===== src/rtl/data_mem_arb_pkg.sv =====
`default_nettype none
// +----------------------------------------------------------------------+
// | data_mem_arb_pkg                                                     |
// | Shared types and constants for the data-memory arbiter.              |
// | Rev 1.0                                                              |
// +----------------------------------------------------------------------+
package data_mem_arb_pkg;

    typedef enum logic [1:0] {
        IDLE = 2'd0,
        OWN0 = 2'd1,
        OWN1 = 2'd2
    } arb_state_t;

    localparam int NPORTS = 2;

endpackage
`default_nettype wire


===== src/rtl/data_mem_arbiter_rr_pick2.sv =====
`default_nettype none
// +----------------------------------------------------------------------+
// | rr_pick2                                                             |
// | Combinational two-way round-robin chooser with a one-hot grant.      |
// | Rev 1.0                                                              |
// +----------------------------------------------------------------------+
module rr_pick2
    import data_mem_arb_pkg::*;
(
    input  logic [NPORTS-1:0] req_i,
    input  logic              last_i,
    output logic [NPORTS-1:0] grant_o
);

    always_comb begin
        grant_o = req_i;
        // On contention the port that was not served last wins.
        if (req_i == 2'b11) begin
            grant_o = last_i ? 2'b01 : 2'b10;
        end
    end

endmodule
`default_nettype wire


===== src/rtl/data_mem_arbiter.sv =====
`default_nettype none
// +----------------------------------------------------------------------+
// | data_mem_arbiter                                                     |
// | Round-robin, lockable two-port arbiter for a single-port memory.     |
// | Rev 1.0                                                              |
// +----------------------------------------------------------------------+
module data_mem_arbiter
    import data_mem_arb_pkg::*;
#(
    parameter int W       = 8,
    parameter int A       = 8,
    parameter int MAXLOCK = 16
) (
    input  logic         Clk,
    input  logic         Reset,
    input  logic         Req0,
    input  logic         Req1,
    input  logic         We0,
    input  logic         We1,
    input  logic         Lock0,
    input  logic         Lock1,
    input  logic [A-1:0] Addr0,
    input  logic [A-1:0] Addr1,
    input  logic [W-1:0] WData0,
    input  logic [W-1:0] WData1,
    output logic         Gnt0,
    output logic         Gnt1,
    output logic         RValid0,
    output logic         RValid1,
    output logic [W-1:0] RData0,
    output logic [W-1:0] RData1,
    output logic         MemWriteEn,
    output logic [A-1:0] MemAddress,
    output logic [W-1:0] MemDataIn,
    input  logic [W-1:0] MemDataOut
);

    localparam int            LW        = $clog2(MAXLOCK) + 1;
    localparam logic [LW-1:0] LOCK_LAST = LW'(MAXLOCK - 1);
    localparam bit            CAN_LOCK  = (MAXLOCK > 1);

    arb_state_t          state_q, state_d;
    logic                last_q, last_d;
    logic [LW-1:0]       lock_cnt_q, lock_cnt_d;
    logic                rvalid0_q, rvalid1_q;
    logic [W-1:0]        rdata0_q, rdata1_q;

    logic [NPORTS-1:0]   eligible;
    logic [NPORTS-1:0]   pick;
    logic [NPORTS-1:0]   grant;
    logic                lock_sel;
    logic                rd0, rd1;

    // An owned memory is visible only to its owner.
    always_comb begin
        eligible = '0;
        case (state_q)
            IDLE:    eligible = {Req1, Req0};
            OWN0:    eligible = {1'b0, Req0};
            OWN1:    eligible = {Req1, 1'b0};
            default: eligible = '0;
        endcase
    end

    rr_pick2 u_pick (
        .req_i   (eligible),
        .last_i  (last_q),
        .grant_o (pick)
    );

    assign grant      = Reset ? '0 : pick;
    assign Gnt0       = grant[0];
    assign Gnt1       = grant[1];

    assign MemAddress = grant[1] ? Addr1  : Addr0;
    assign MemDataIn  = grant[1] ? WData1 : WData0;
    assign MemWriteEn = (grant[0] & We0) | (grant[1] & We1);

    assign lock_sel   = grant[1] ? Lock1 : Lock0;
    assign rd0        = grant[0] & ~We0;
    assign rd1        = grant[1] & ~We1;

    always_comb begin
        state_d    = state_q;
        lock_cnt_d = lock_cnt_q;
        last_d     = last_q;
        if (grant != '0) begin
            last_d = grant[1];
        end
        case (state_q)
            IDLE: begin
                if ((grant != '0) && lock_sel && CAN_LOCK) begin
                    state_d    = grant[1] ? OWN1 : OWN0;
                    lock_cnt_d = LW'(1);
                end
            end
            OWN0, OWN1: begin
                // Within ownership a grant can only go to the owner.
                if ((grant != '0) && lock_sel && (lock_cnt_q < LOCK_LAST)) begin
                    lock_cnt_d = lock_cnt_q + 1'b1;
                end else begin
                    state_d    = IDLE;
                    lock_cnt_d = '0;
                end
            end
            default: begin
                state_d    = IDLE;
                lock_cnt_d = '0;
            end
        endcase
    end

    always_ff @(posedge Clk) begin
        if (Reset) begin
            state_q    <= IDLE;
            last_q     <= 1'b1;
            lock_cnt_q <= '0;
            rvalid0_q  <= 1'b0;
            rvalid1_q  <= 1'b0;
            rdata0_q   <= '0;
            rdata1_q   <= '0;
        end else begin
            state_q    <= state_d;
            last_q     <= last_d;
            lock_cnt_q <= lock_cnt_d;
            rvalid0_q  <= rd0;
            rvalid1_q  <= rd1;
            if (rd0) begin
                rdata0_q <= MemDataOut;
            end
            if (rd1) begin
                rdata1_q <= MemDataOut;
            end
        end
    end

    assign RValid0 = rvalid0_q;
    assign RValid1 = rvalid1_q;
    assign RData0  = rdata0_q;
    assign RData1  = rdata1_q;

endmodule
`default_nettype wire

===== config.mk =====
export PLATFORM = asap7
export DESIGN_NAME = data_mem_arbiter
export DESIGN_NICKNAME = d
export VERILOG_FILES = /design/src/rtl/data_mem_arb_pkg.sv /design/src/rtl/data_mem_arbiter_rr_pick2.sv /design/src/rtl/data_mem_arbiter.sv
export SDC_FILE = /design/constraint.sdc
export NUM_CORES = 1
export LEC_CHECK = 0
export BUFFER_PORTS_ARGS = -buffer_cell BUFx4_ASAP7_75t_R
export CAP_MARGIN = 15
export CORE_ASPECT_RATIO = 2
export CORE_MARGIN = 1.2
export CORE_UTILIZATION = 46
export CORNER = BC
export DETAILED_ROUTE_END_ITERATION = 10
export GPL_ROUTABILITY_DRIVEN = 0
export GPL_TIMING_DRIVEN = 0
export PLACE_DENSITY = 0.82
export SLEW_MARGIN = 5
export SYNTH_ARGS = -nofsm -noshare
export SYNTH_HDL_FRONTEND = slang
export SYNTH_SLANG_ARGS = --single-unit
export TNS_END_PERCENT = 50

===== constraint.sdc =====
# times in ps, capacitances in fF
create_clock -name Clk -period 241 [get_ports Clk]
set_clock_uncertainty 10 [all_clocks]
set_input_delay 24.1 -clock Clk [delete_from_list [all_inputs] [get_ports Clk]]
set_output_delay 24.1 -clock Clk [all_outputs]
set_load 2 [all_outputs]

===== asap7_excerpts/config.mk =====
# Excerpt of asap7/config.mk
# A value set with ?= is a default, which the design's own settings replace.
export DONT_USE_CELLS          = *x1p*_ASAP7* *xp*_ASAP7*
export DONT_USE_CELLS          += SDF* ICG*
export IO_PLACER_H             ?= M4
export IO_PLACER_V             ?= M5
export PLACE_DENSITY ?= 0.60
export MIN_ROUTING_LAYER       ?= M2
export MIN_CLK_ROUTING_LAYER   ?= M4
export MAX_ROUTING_LAYER       ?= M7

===== asap7_excerpts/tech.lef =====
# Excerpt of asap7/lef/asap7_tech_1x_201209.lef
LAYER M1
  TYPE ROUTING ;
  DIRECTION VERTICAL ;
  PITCH 0.036 ;
  WIDTH 0.018 ;
END M1
LAYER M2
  TYPE ROUTING ;
  DIRECTION HORIZONTAL ;
  WIDTH 0.018 ;
  PITCH 0.045 0.036 ;
END M2
LAYER M3
  TYPE ROUTING ;
  DIRECTION VERTICAL ;
  PITCH 0.036 ;
  WIDTH 0.018 ;
END M3
LAYER M4
  TYPE ROUTING ;
  DIRECTION HORIZONTAL ;
  PITCH 0.048 ;
  WIDTH 0.024 ;
END M4
LAYER M5
  TYPE ROUTING ;
  DIRECTION VERTICAL ;
  PITCH 0.048 ;
  WIDTH 0.024 ;
END M5
LAYER M6
  TYPE ROUTING ;
  DIRECTION HORIZONTAL ;
  PITCH 0.064 ;
  WIDTH 0.032 ;
END M6
LAYER M7
  TYPE ROUTING ;
  DIRECTION VERTICAL ;
  PITCH 0.064 ;
  WIDTH 0.032 ;
  TYPE ROUTING ;
  DIRECTION VERTICAL ;
END M7
# Excerpt of asap7/lef/asap7sc7p5t_28_R_1x_220121a.lef
SITE asap7sc7p5t
  CLASS CORE ;
  SIZE 0.054 BY 0.270 ;
END asap7sc7p5t

===== asap7_excerpts/setRC.tcl =====
# Excerpt of asap7/setRC.tcl
# kohm/um and fF/um, for estimates until the routed wires are extracted.
set_layer_rc -layer M2 -resistance 4.62311E-02 -capacitance 1.84542E-01
set_layer_rc -layer M3 -resistance 3.63251E-02 -capacitance 1.53955E-01
set_layer_rc -layer M4 -resistance 2.03083E-02 -capacitance 1.89434E-01
set_layer_rc -layer M5 -resistance 1.93005E-02 -capacitance 1.71593E-01
set_layer_rc -layer M6 -resistance 1.18619E-02 -capacitance 1.76146E-01
set_layer_rc -layer M7 -resistance 1.25311E-02 -capacitance 1.47030E-01
set_wire_rc -signal -resistance 3.23151E-02 -capacitance 1.73323E-01
set_wire_rc -clock -resistance 5.13971E-02 -capacitance 1.44549E-01

===== asap7_excerpts/cells.lib =====
/* An excerpt, not the whole library; the values are those that the flow read. Cells: for some kinds
   of gate, the type with the most instances after synthesis (run 1). It also covers part of the
   worst setup path after synthesis (run 1). Delay tables are given for some arcs of that path. Of
   an arc's conditions, only those that set its delay on the path are kept. Units and nominal
   conditions, the same in each file, are given once. Everything else is left out. */
/* asap7/lib/NLDM/asap7sc7p5t_AO_RVT_FF_nldm_211120.lib.gz */
library (asap7sc7p5t_AO_RVT_FF_nldm_211120) {
  delay_model : table_lookup;
  capacitive_load_unit (1,ff);
  leakage_power_unit : "1pW";
  time_unit : "1ps";
  voltage_unit : "1V";
  input_threshold_pct_fall : 50;
  input_threshold_pct_rise : 50;
  nom_temperature : 0;
  nom_voltage : 0.77;
  output_threshold_pct_fall : 50;
  output_threshold_pct_rise : 50;
  slew_lower_threshold_pct_fall : 10;
  slew_lower_threshold_pct_rise : 10;
  slew_upper_threshold_pct_fall : 90;
  slew_upper_threshold_pct_rise : 90;
  operating_conditions (PVT_0P77V_0C) {
    process : 1;
    temperature : 0;
    voltage : 0.77;
  }
  lu_table_template (delay_template_7x7_x1) {
    variable_1 : input_net_transition;
    variable_2 : total_output_net_capacitance;
  }
  cell (AO21x1_ASAP7_75t_R) {
    area : 0.08748;
    leakage_power () {
      value : 82.0151;
    }
    pin (Y) {
      direction : output;
      function : "(A1 * A2) + (B)";
      max_capacitance : 46.08;
      timing () {
        related_pin : "B";
        timing_sense : positive_unate;
        timing_type : combinational;
        when : "(!A1 * A2)";
        cell_fall (delay_template_7x7_x1) {
          index_1 ("5, 10, 20, 40, 80, 160, 320");
          index_2 ("0.72, 1.44, 2.88, 5.76, 11.52, 23.04, 46.08");
          values ( \
            "14.9859, 17.1689, 20.9613, 27.8794, 41.2786, 67.9014, 121.083", \
            "16.1007, 18.2854, 22.0666, 28.9953, 42.4014, 69.0261, 122.209", \
            "18.1893, 20.3957, 24.1997, 31.1317, 44.5267, 71.1549, 124.335", \
            "21.4145, 23.7052, 27.5874, 34.5734, 48.0512, 74.688, 127.859", \
            "26.231, 28.6314, 32.6428, 39.769, 53.2913, 80.0352, 133.199", \
            "33.7709, 36.3984, 40.5847, 47.8101, 61.3779, 88.0961, 141.433", \
            "45.2899, 48.1824, 52.787, 60.49, 74.245, 101.124, 154.347" \
          );
        }
      }
    }
    pin (A1) {
      direction : input;
      capacitance : 0.620008;
    }
    pin (A2) {
      direction : input;
      capacitance : 0.634173;
    }
    pin (B) {
      direction : input;
      capacitance : 0.634463;
    }
  }
}
/* asap7/lib/NLDM/asap7sc7p5t_INVBUF_RVT_FF_nldm_220122.lib.gz */
library (asap7sc7p5t_INVBUF_RVT_FF_nldm_211120) {
  lu_table_template (delay_template_7x7_x1) {
    variable_1 : input_net_transition;
    variable_2 : total_output_net_capacitance;
  }
  cell (INVx1_ASAP7_75t_R) {
    area : 0.04374;
    leakage_power () {
      value : 32.6162;
    }
    pin (Y) {
      direction : output;
      function : "!A";
      max_capacitance : 46.08;
    }
    pin (A) {
      direction : input;
      capacitance : 0.683716;
    }
  }
  cell (INVx2_ASAP7_75t_R) {
    area : 0.05832;
    pin (Y) {
      direction : output;
      function : "!A";
      max_capacitance : 92.16;
      timing () {
        related_pin : "A";
        timing_sense : negative_unate;
        timing_type : combinational;
        cell_fall (delay_template_7x7_x1) {
          index_1 ("5, 10, 20, 40, 80, 160, 320");
          index_2 ("1.44, 2.88, 5.76, 11.52, 23.04, 46.08, 92.16");
          values ( \
            "4.47426, 6.20442, 9.5891, 16.3103, 29.6125, 56.3383, 109.688", \
            "5.5889, 7.70026, 11.1566, 17.8942, 31.1912, 57.9566, 111.218", \
            "7.02784, 9.84565, 14.151, 21.0103, 34.3626, 60.9401, 114.352", \
            "8.81972, 12.6278, 18.3764, 26.9845, 40.8532, 67.3162, 120.692", \
            "10.8972, 15.9492, 23.5895, 35.3561, 52.8341, 80.2448, 133.61", \
            "13.0908, 19.7824, 30.0078, 45.5245, 69.041, 104.484, 160.105", \
            "14.6247, 23.7224, 37.5652, 58.4144, 90.0868, 136.842, 207.862" \
          );
        }
      }
    }
    pin (A) {
      direction : input;
      capacitance : 1.32045;
    }
  }
}
/* asap7/lib/NLDM/asap7sc7p5t_SEQ_RVT_FF_nldm_220123.lib */
library (asap7sc7p5t_SEQ_RVT_FF_nldm_220123) {
  cell (DFFHQNx1_ASAP7_75t_R) {
    area : 0.2916;
    leakage_power () {
      value : 150.698;
    }
    pin (QN) {
      direction : output;
      function : "IQN";
      max_capacitance : 46.08;
    }
    pin (CLK) {
      direction : input;
      capacitance : 0.52201;
    }
    pin (D) {
      direction : input;
      capacitance : 0.62135;
    }
    ff (IQN,IQNN) {
      clocked_on : "CLK";
      next_state : "!D";
    }
  }
}

---- Yosys cells after proc, flatten, opt, wreduce, memory -nomap -nowiden ----
Cells that the tools add are included.
storage, ports and cells
  output and inout port bits .............. 37
  word-level logic and storage cells ...... 41
  memory bits (writable) .................. 0
  latch bits .............................. 0
  flip-flop bits (word level) ............. 26
  bits in read-only memories .............. 0
  memories kept ........................... 0
  input port bits ......................... 48
cells by class
  bitwise gates (word level) .............. 7
  add/sub/neg operators ................... 1
  shift operators ......................... 0
  muxes and demuxes ....................... 14
  div/mod/pow operators ................... 0
  equality and inequality tests ........... 5
  magnitude comparators ................... 1
  reductions and logical operators ........ 6
  $mul .................................... 0
operator list
  kind                 count
  $mux 8               2
  $mux 2               6
  $mux 5               2
  $pmux 5 s2           1
  $pmux 2 s3           1
  $add 5x1->5 const B  1
  $lt 5x4->1 const B   1
  $and 1x1->1          4
  $eq 2x2->1 const B   2
  $ne 2x2->1 const B   2
  $pmux 2 s2           1
  $eq 2x1->1 const B   1
  $logic_and 1x1->1    2
  $logic_not 2->1      1
  $not 1->1            2
  $reduce_and 2->1     1
  $reduce_bool 2->1    1
  $reduce_or 2->1      1
  $mux 1               1
  $or 1x1->1           1

---- Longest topological paths before layout ----
Gate-level depths: netlist (run 1).
  depth in word-level cells ............... 10
  mapped depth ............................ 8

---- By module ----
From an unflattened synthesis (run 1), not the netlist that was laid out.
unflattened totals
  cell total of the unflattened synthesis .. 167
  area total of the unflattened synthesis .. 19.698 µm²
modules (own cells, without submodules)
  module            area an instance (µm²)  cells each  times used
  data_mem_arbiter  19.421                  164         1
  rr_pick2          0.277                   3           1

---- Worst setup path before layout (run 1) ----
OpenSTA, ideal clock, no wires.
  path type ............................... reg2out
  from .................................... reg state_q[1]
  to ...................................... out MemDataIn[0]
  required time ........................... 206.9 ps
  buffers on the path ..................... 3
  cell stages (with the launch flop) ...... 9
  slack ................................... 38.4 ps
  data arrival time ....................... 168.5 ps
  cells stage by stage .................... DFFHQNx1 -> BUFx6f -> AND2x4 -> AO211x2 -> INVx2 -> BUFx6f -> BUFx6f -> AND2x2 -> AO21x1
between the ends
  word-level cells in the longest chain between the ends .. 6
  elaborated cells on any way between the ends .. 8
ends and longest elaborated chain
  what                                line                             text
  from (decl)                         data_mem_arbiter.sv:42           arb_state_t state_q, state_d;
  from (signal assigned)              data_mem_arbiter.sv:123          state_q <= state_d;
  $eq 2x2->1 (tied with other cells)  data_mem_arbiter.sv:57           case (state_q)
  $pmux 2 s3 (*)                      data_mem_arbiter.sv:57
  $eq 2x2->1                          data_mem_arbiter_rr_pick2.sv:18  if (req_i == 2'b11) begin
  $mux 2 (*)                          data_mem_arbiter_rr_pick2.sv:18
  $mux 2 (*)                          data_mem_arbiter.sv:71           assign grant = Reset ? '0 : pick;
  net Gnt1                            data_mem_arbiter.sv:27           output logic Gnt1,
  $mux 8 (*)                          data_mem_arbiter.sv:76           assign MemDataIn = grant[1] ? WData1 : WData0;
  to (decl)                           data_mem_arbiter.sv:34           output logic [W-1:0] MemDataIn,
The timed path passes the listed nets; every way through them passes the cells marked *.

---- Worst setup path after layout (run 1) ----
  from .................................... reg state_q[1]
  to ...................................... out MemDataIn[1]
between the ends
  word-level cells in the longest chain between the ends .. 6
  elaborated cells on any way between the ends .. 8
ends and longest elaborated chain
  what                                line
  $eq 2x2->1 (tied with other cells)  data_mem_arbiter.sv:57
  $pmux 2 s3 (*)                      data_mem_arbiter.sv:57
  $eq 2x2->1                          data_mem_arbiter_rr_pick2.sv:18
  $mux 2 (*)                          data_mem_arbiter_rr_pick2.sv:18
  $mux 2 (*)                          data_mem_arbiter.sv:71
  $mux 8 (*)                          data_mem_arbiter.sv:76
Every way passes the cells marked *; elsewhere a longest branch is shown, timed or not.

---- Cells and area after synthesis (run 1), for the excerpt's cell types ----
instances and area
  library cell      count  area (µm²)
  AO21x1            28     2.449
  DFFHQNx1          25     7.290
  INVx1             25     1.094
  INVx2             3      0.175
  other types (18)  83     8.340
  total             164    19.348

---- Worst setup path after synthesis (run 1), arc by arc ----
OpenSTA, ideal clock, no wires.
start of the path
  path type ............................... reg2out
  clock arrival at the launching flip-flop .. 0.0 ps
arc by arc
  library cell  timing arc  edges         slew at the input (ps)  fanout  load (fF)  arc delay (ps)  arrival at the output (ps)
  DFFHQNx1      CLK to QN   rise to rise  0.0                     1       1.33       35.1            35.1
  BUFx6f        A to Y      rise to rise  16.7                    8       6.40       16.5            51.5
  AND2x4        A to Y      rise to rise  10.0                    2       1.37       13.8            65.4
  AO211x2       A2 to Y     rise to rise  6.1                     9       6.27       28.5            93.8
  INVx2         A to Y      rise to fall  23.4                    3       2.88       10.3            104.2
  BUFx6f        A to Y      fall to fall  12.5                    10      6.52       16.1            120.3
  BUFx6f        A to Y      fall to fall  9.0                     10      7.12       15.3            135.6
  AND2x2        B to Y      fall to fall  9.5                     1       0.63       14.1            149.7
  AO21x1        B to Y      fall to fall  5.4                     1       2.00       18.7            168.5
end of the path
  data arrival time ....................... 168.5 ps
  required time ........................... 206.9 ps
  slack ................................... 38.4 ps

==> impl_metrics.toml, run 1 <==
[floorplan]
placementRows = 33
die_width_microns = 6.99
die_h_microns = 11.6
ios = 85
initial_core_util_pct = 47.9
dieArea_sq_um = 80.8
fp.coreArea_sq_um = 40.4

[final_layout]
fin_nets = 315
layout.cells.most_common_list = "67 x BUFx4_ASAP7_75t_R, 28 x AO21x1_ASAP7_75t_R, 25 x DFFHQNx1_ASAP7_75t_R, 25 x INVx1_ASAP7_75t_R, 22 x AND2x2_ASAP7_75t_R"
fillcell_total = 209
post_route_cells_drive_above_1_share_pct = 60.5
antenna_cells = 0
syn_to_final_growth_pct = 66.1
final_common_cell = "BUFx4_ASAP7_75t_R"
stdcell_area_sq_um = 32.1

[sta]
finalWorstPathRequiredPeriod_ps = 234
clock.fmax_mhz = 4270
finalHoldViolations = 0
hold_slack_ps = 3.61
setup_viol = 0
maxSlewViolCount = 0
tightestPinTransition_ps = 40.1
slew-limit-headroom_pct = 87.5
final_critical_path_setup_slack_ps = 6.88
setup_repair_after_global_routing_missed_its_margin = "yes"
layout_worst_path_cycle_share_pct = 97.1

[cts]
cts.sink_count = 25
clkTransAtPathRegs_ps = 33
htreeDepth = 1
cts.path.max_buffers = 2
worst_skew_pair.late_latency_ps = 37
clock_buffers_created_by_tritoncts = 3
root_buffer = "BUFx2_ASAP7_75t_R"
cts_tree = "done"

[drt]
drt-total-wl_microns = 590
drt_iter0_drc = 14
ant_nets = 0
drt-pass1-iter-count = 2
route.layer.m2.wl_microns = 178
vias_per_cell = 5.51
vias = 1830
drc = 0
m3WireLength_microns = 319
route.m4.wl_microns = 56
routedWlPerCell_microns = 1.78

[worst_setup_path]
critPathMaxFanout = 5
cp_slowest_stage_delay_ps = 47
endpoint = "MemDataIn[1]"
worstPathBufferInverterCount = 3
slowest_stage = "DFFHQNx1_ASAP7_75t_R"
arrival_ps = 200
worst_r2r_path_depth = 8
worstSetupStartpoint = "state_q[1]"
timing.critical_path.depth = 7
end_kind = "output port"
worstPathCellList = "AND2x4 -> AO211x2 -> INVx4 -> BUFx6f -> AND2x2 -> AO21x1 -> BUFx4f"
critical_path.reg2reg.startpoint = "last_q"
rrSetupSlack_ps = 37
crit_family = "flip-flops"
required_ps = 207
regToRegEndpoint = "lock_cnt_q[2]"
critical_path_class = "register to output port"
timing.critical_path.from_type = "register"

[yosys]
syn_inst = 164
yosysWarningCount = 1
synth_seq_cells = 25
post_synth_num_cell_types = 22
yosysTopAreaCellShare_pct = 37.7
synth.yosys.seq_area_share_pct = 37.7
synth.largest_area_cell = "DFFHQNx1_ASAP7_75t_R"
synth-async-reset-ratio_pct = 0
synth_fp_nets = 212
synth-main-ff-cell = "DFFHQNx1_ASAP7_75t_R"
average_instance_area_after_synthesis_sq_um = 0.118
synth_area_sq_um = 19.3
synth.area.top_cells = "DFFHQNx1_ASAP7_75t_R 38%, AO21x1_ASAP7_75t_R 13%, AND2x2_ASAP7_75t_R 10%, OA211x2_ASAP7_75t_R 7.8%, INVx1_ASAP7_75t_R 5.7%"

[global_route]
grt_max_degree = 16
grt_overflow = 0
groute.usage.overall_pct = 8.85
vias_in_the_first_global_route = 1879
grt_pass1_wl_microns = 923

[place]
detailed_place.area_sq_um = 29.7
place.detailed.hpwl_microns = 477
place.port_buffers = 83
place_worst_setup_slack_ps = 14.2

[power]
report.power.total_uw = 434
peakVddDrop_uv = 6650
power.leakage_uw = 0.0222
power.density_cell_area_nw_per_um2 = 13500

[worst_hold_path]
hp-class = "input port to register"
hp-start = "Lock1"

[run]
max-cap-violations = 0

[status]
run_status = "completed"
[worst min-delay path, delay by kind of cell]
family	cells	cell delay [ps]
buf+inv	1	17
compound gates	1	12
simple gates	1	12
[power breakdown]
part           switching, uW  total [uW]  internal [uW]
clock                   51.0         123           72.5
combinational           54.0         140           86.2
sequential              3.64         170            167
total                    109         434            325
[synth_stat cells, types with 3 or more instances]
cell type / instances
BUFx6f_ASAP7_75t_R: 4
AO21x1_ASAP7_75t_R: 28
OR2x2_ASAP7_75t_R: 3
BUFx2_ASAP7_75t_R: 6
OA211x2_ASAP7_75t_R: 13
OR3x1_ASAP7_75t_R: 9
DFFHQNx1_ASAP7_75t_R: 25
AND3x1_ASAP7_75t_R: 10
INVx2_ASAP7_75t_R: 3
NAND2x1_ASAP7_75t_R: 3
INVx1_ASAP7_75t_R: 25
AND2x2_ASAP7_75t_R: 23
[worst min path at each step]
stage	cells past startpoint	endpoint	slack, ps
after floorplan	1	RData0[0]	18
after global placement	2	RData0[7]	36
after detailed placement	2	RData0[4]	36
after CTS	3	state_q[1]	3
after global routing	3	state_q[1]	2
final	3	state_q[1]	4
[metrics by stage]
step,std cells,setup TNS [ps],util (%)
after floorplan,164,0,-
after global placement,313,0,73.6
after detailed placement,313,0,73.6
after CTS,334,-1.16,79.8
after global routing,332,-0.220,79.5
final,332,0,79.5
[registers in the layout, indices dropped and copies added (netlist names)]
register	flops
RData1	8
RValid1	1
RValid0	1
lock_cnt_q	4
state_q	2
last_q	1
RData0	8
[routing by layer]
| layer | GRT usage, % | part of all wire, % | vias up |
|---|---|---|---|
| M4 | 3.72 | 9.5 | 36 |
| M7 | 0 | 0 | - |
| M3 | 21.3 | 54 | 122 |
| M2 | 14.5 | 30 | 923 |
| M1 | - | - | 749 |
| M5 | 2.76 | 6.1 | 0 |
| M6 | 0 | 0 | 0 |
[final cells by class]
type | instances | area (sq um) | area share [%]
sequential | 25 | 7.29 | 22.7
inverter | 28 | 1.30 | 4.04
multi-input combinational | 100 | 9.80 | 30.5
buffer | 8 | 0.846 | 2.63
clock buffer | 4 | 0.656 | 2.04
tap | 66 | 1.92 | 5.99
timing repair buffer | 101 | 10.3 | 32.1
[cells by family after synthesis]
logic type | count (synthesis) | share of synthesized area (%)
AND/OR/NAND/NOR | 50 | 23.0
AO/OA/AOI/OAI | 50 | 27.1
buffers and inverters | 39 | 12.3
flip-flops | 25 | 37.7
[timing repair]
| action | CTS | global route |
|---|---|---|
| gates cloned | 1 | 0 |
| hold buffers | 9 | 0 |
| endpoints found under the hold margin | 9 | 0 |
| resized for setup | 26 | 2 |
| pin swaps | 1 | 2 |
| setup buffers | 8 | 0 |
| endpoints found under the setup margin | 18 | 16 |
No activity file was read; power rests on OpenSTA's default activity.
==> inputs of run 2 (changes only) <==
Settings changed: CELL_PAD_IN_SITES_DETAIL_PLACEMENT from default to 1, CELL_PAD_IN_SITES_GLOBAL_PLACEMENT from default to 1, CORE_UTILIZATION 46 to 33, PLACE_DENSITY 0.82 to default, PLACE_DENSITY_LB_ADDON from default to 0.1.
==> run 2 against run 1 <==
Worst hold slack worse by 0.98 ps. Count of clock-buffer cells in the layout stayed put. Global-route usage is 1.6 points lower. Clock power is 24% lower. Cell count is 4.8% higher. Non-clock buffer count is 4 higher. Combinational power is 4% higher. Critical path type unchanged.
==> impl_metrics.toml, run 2 (same netlist as run 1, synthesis figures left out) <==
[global_route]
vias_in_the_first_global_route = 1995
groute.usage.overall_pct = 7.27
grt_pass1_wl_microns = 953
grt_overflow = 0
grt_max_degree = 15

[drt]
route.m4.wl_microns = 42
routedWlPerCell_microns = 1.77
drt-pass1-iter-count = 2
m3WireLength_microns = 324
drt-total-wl_microns = 617
vias = 1857
vias_per_cell = 5.34
route.layer.m2.wl_microns = 180
drc = 0
ant_nets = 0
drt_iter0_drc = 20

[power]
power.leakage_uw = 0.0230
sequentialPowerShare_pct = 41.5
p_switching_uw = 108
power.share.combinational_pct = 35.7
pwr-share-clk_pct = 22.9
power.density_cell_area_nw_per_um2 = 12400
swShare_pct = 26.3
report.power.total_uw = 410
peakVddDrop_uv = 6270
cellInternalPower_uw = 302

[final_layout]
fin_nets = 319
antenna_cells = 0
syn_to_final_growth_pct = 70.5
layout.cells.most_common_list = "67 x BUFx4_ASAP7_75t_R, 28 x AO21x1_ASAP7_75t_R, 25 x DFFHQNx1_ASAP7_75t_R, 24 x INVx1_ASAP7_75t_R"
final_common_cell = "BUFx4_ASAP7_75t_R"
post_route_cells_drive_above_1_share_pct = 61.5

[sta]
layout_worst_path_cycle_share_pct = 97.9
clock.fmax_mhz = 4240
finalHoldViolations = 0
setup_viol = 0
maxSlewViolCount = 0
hold_slack_ps = 2.63
tightestPinTransition_ps = 41.8
setup_repair_after_global_routing_missed_its_margin = "yes"
timing.setup.tns_ps = 0
finalWorstPathRequiredPeriod_ps = 236
slew-limit-headroom_pct = 86.9

[floorplan]
die_h_microns = 13.2
placementRows = 39
die_width_microns = 7.81
fp.coreArea_sq_um = 56.3
initial_core_util_pct = 34.4
ios = 85
dieArea_sq_um = 103

[place]
place.detailed.hpwl_microns = 495
place.port_buffers = 83

[worst_setup_path]
critical_path_class = "register to output port"
timing.critical_path.from_type = "register"
critPathMaxFanout = 5
arrival_ps = 202
required_ps = 207
end_kind = "output port"

[cts]
cts.sink_count = 25
cts_tree = "done"
clkTransAtPathRegs_ps = 34
root_buffer = "BUFx2_ASAP7_75t_R"
cts.path.max_buffers = 2
worst_skew_pair.late_latency_ps = 39
htreeDepth = 1
clock_buffers_created_by_tritoncts = 3

[status]
run_status = "completed"

[worst_hold_path]
hp-class = "input port to register"

[run]
max-cap-violations = 0
run 2: worst paths after layout:
kind | start | endpoint | slack (ps) | cells after the start
setup / recovery | state_q[1] | MemAddress[2] | 5 | 7
hold / removal | Lock1 | state_q[1] | 3 | 3
setup reg to reg | state_q[0] | lock_cnt_q[2] | 45 | 8
hold reg to reg | RData1[6] | RData1[6] | 43 | 2
run 2: what timing repair did:
action / in CTS / in global routing
gates cloned: 0 / 2
hold buffers: 9 / 0
gates resized for setup: 8 / 30
setup buffers: 5 / 5
setup endpoints to repair: 18 / 16
endpoints found under the hold margin: 9 / 0
pin swaps: 1 / 3
run 2: power by group through the flow:
stage               registers [uW]  logic (uW)  clock network, uW
floorplan                      175        64.9                  0
global placement               176         129                  0
detailed placement             176         129                  0
CTS                            170         137               94.7
global route                   170         153               98.2
finish                         170         146               93.8
run 2: critical path, stage by stage (launching register included):
cell	delay, ps
DFFHQNx1_ASAP7_75t_R	46
AND2x4_ASAP7_75t_R	17
AO211x2_ASAP7_75t_R	27
INVx4_ASAP7_75t_R	11
BUFx6f_ASAP7_75t_R	15
AND2x2_ASAP7_75t_R	14
AO21x1_ASAP7_75t_R	16
BUFx4f_ASAP7_75t_R	14
run 2: final cells by class:
| cell class | instances | area (sq um) |
|---|---|---|
| tap | 78 | 2.27 |
| fill | 461 | 23.3 |
| multi-input combinational | 100 | 10.1 |
| inverter | 28 | 1.31 |
| buffer | 9 | 0.991 |
| sequential | 25 | 7.29 |
| clock buffer | 4 | 0.452 |
| timing repair buffer | 104 | 10.6 |
run 2: metrics by stage:
| step | std cells | area [sq um] | util, % | worst slack (ps) |
|---|---|---|---|---|
| 2_1_floorplan | 164 | 19.3 | - | 38.4 |
| 3_3_place_gp | 325 | 30.1 | 53.5 | 12.1 |
| 3_5_place_dp | 325 | 30.1 | 53.5 | 11.4 |
| 4_1_cts | 342 | 31.7 | 56.3 | -3.12 |
| 5_1_grt | 348 | 33.0 | 58.6 | -2.98 |
| 6_report | 348 | 33.0 | 58.6 | 5.11 |
run 2: routing by layer:
metal,vias to the layer above,GRT usage [%]
M7,-,0
M6,2,0
M5,2,4.79
M4,65,2.16
M3,104,16.5
M2,927,11.5
M1,757,-
==> inputs of run 3 (changes only) <==
Settings changed: CAP_MARGIN 15 to 10, CORE_UTILIZATION 33 to 30.
Clock period 241 ps to 215 ps, I/O delays scaled along.
==> run 3 against run 2 <==
The flow now finishes with violations (negative setup slack). Critical path depth unchanged. Via count increased by 0.32%. Sequential share of layout area decreased by 0.16 points. Worst hold slack got worse by 1.4 ps. Cell area increased by 0.71%.
==> impl_metrics.toml, run 3 (same netlist as run 1, synthesis figures left out) <==
[status]
run_status = "finished with violations"
failed_checks = "negative setup slack"

[sta]
finalHoldViolations = 0
finalWorstPathRequiredPeriod_ps = 232
maxSlewViolCount = 0
final_critical_path_setup_slack_ps = -16.8
clock.fmax_mhz = 4310
setup_repair_after_global_routing_missed_its_margin = "yes"
layout_worst_path_cycle_share_pct = 108
slew-limit-headroom_pct = 86.6
setup_viol = 17
tightestPinTransition_ps = 42.9

[drt]
drt-total-wl_microns = 587
drt_iter0_drc = 15
vias_per_cell = 5.29
vias = 1863
routedWlPerCell_microns = 1.67
drt-pass1-iter-count = 2
ant_nets = 0
drc = 0

[global_route]
grt_max_degree = 14
grt_pass1_wl_microns = 934
vias_in_the_first_global_route = 2019
grt_overflow = 0
groute.usage.overall_pct = 6.49

[cts]
cts.path.max_buffers = 2
worst_skew_pair.late_latency_ps = 40
cts_tree = "done"
clock_buffers_created_by_tritoncts = 3
cts.sink_count = 25
clkTransAtPathRegs_ps = 19
htreeDepth = 1
root_buffer = "BUFx4_ASAP7_75t_R"

[run]
max-cap-violations = 0

[floorplan]
placementRows = 41
die_h_microns = 13.8
fp.coreArea_sq_um = 62.2
initial_core_util_pct = 31.1
die_width_microns = 8.08
dieArea_sq_um = 111
ios = 85

[final_layout]
fillcell_total = 481
final-seq-area_sq_um = 7.29
post_route_cells_drive_above_1_share_pct = 61.5
stdcell_area_sq_um = 33.2
antenna_cells = 0
fin_nets = 319
multi_input_area_sq_um = 10.2
layout.cells.most_common_list = "70 x BUFx4_ASAP7_75t_R, 28 x AO21x1_ASAP7_75t_R, 25 x DFFHQNx1_ASAP7_75t_R, 25 x INVx1_ASAP7_75t_R, 16 x BUFx4f_ASAP7_75t_R"
final_common_cell = "BUFx4_ASAP7_75t_R"
final_util_pct = 53.4
syn_to_final_growth_pct = 71.7

[worst_setup_path]
critPathMaxFanout = 8
critical_path_class = "register to output port"
worstPathCellList = "AND2x4 -> AO211x2 -> INVx4 -> BUFx6f -> AND2x2 -> AO21x1 -> BUFx4f"
cp_slowest_stage_delay_ps = 44
slowest_stage = "DFFHQNx1_ASAP7_75t_R"
end_kind = "output port"
required_ps = 184
timing.critical_path.from_type = "register"
arrival_ps = 200

[power]
swShare_pct = 26.4
power.leakage_uw = 0.0233
power.share.combinational_pct = 36.9
peakVddDrop_uv = 7570
pwr-share-clk_pct = 20.4
report.power.total_uw = 446
cellInternalPower_uw = 328
p_switching_uw = 118
sequentialPowerShare_pct = 42.6
power.density_cell_area_nw_per_um2 = 13400

[worst_hold_path]
hp-class = "input port to register"

[place]
place.detailed.hpwl_microns = 486
detailed_place.area_sq_um = 30.2
place.port_buffers = 83
## run 3: timing repair
| action | 4_1_cts | 5_1_grt |
|---|---|---|
| setup endpoints to repair | 18 | 18 |
| setup buffers | 8 | 1 |
| cloned | 2 | 0 |
| gates resized for setup | 38 | 2 |
| hold buffers | 10 | 0 |
| pin swaps | 2 | 1 |
| hold endpoints to repair | 10 | 0 |
## run 3: cell type report
type	instances	area share, %
Clock buffer	4	1.14
Multi-Input combinational cell	100	30.8
Tap cell	82	7.20
Buffer	9	3.25
Sequential cell	25	21.9
Timing Repair Buffer	104	31.8
Inverter	28	3.91
## run 3: critical path, delay by kind of cell (launching register included)
kind                   cells  cell delay (ps)
AO/OA/AOI/OAI              2               44
flip-flops                 1               44
buffers and inverters      3               40
AND/OR/NAND/NOR            2               30
## run 3: final timing paths
kind / slack (ps) / to / cells past startpoint / start
setup reg to reg: 22 / lock_cnt_q[2] / 7 / state_q[1]
hold / removal: 1 / RData0[7] / 3 / MemDataOut[7]
setup / recovery: -17 / MemDataIn[7] / 7 / state_q[1]
hold reg to reg: 41 / RData1[7] / 2 / RData1[7]
## run 3: metrics by stage
| stage | TNS, ps | hold WS (ps) | std cells | setup slack (ps) |
|---|---|---|---|---|
| after CTS | -377 | 0.967 | 352 | -24.8 |
| after floorplan | 0 | 15.1 | 164 | 15.0 |
| after global placement | -86.6 | 33.3 | 329 | -9.78 |
| after detailed placement | -89.0 | 33.4 | 329 | -10.0 |
| final | -253 | 1.25 | 352 | -16.8 |
| after global routing | -357 | 0.179 | 352 | -23.3 |
## run 3: power by group through the flow
stage	logic (uW)	clock network, uW	registers [uW]
global route	172	96.9	190
floorplan	72.7	0	197
finish	165	91.2	190
global placement	145	0	197
detailed placement	145	0	197
CTS	166	93.4	190
## run 3: per-layer routing
| layer | wire [microns] | track usage (%) | up-vias |
|---|---|---|---|
| M7 | 0 | 0 | - |
| M6 | 0 | 0 | 0 |
| M5 | 88 | 6.20 | 0 |
| M4 | 25 | 1.38 | 70 |
| M3 | 291 | 13.6 | 109 |
| M2 | 180 | 10.5 | 927 |
| M1 | - | - | 757 |
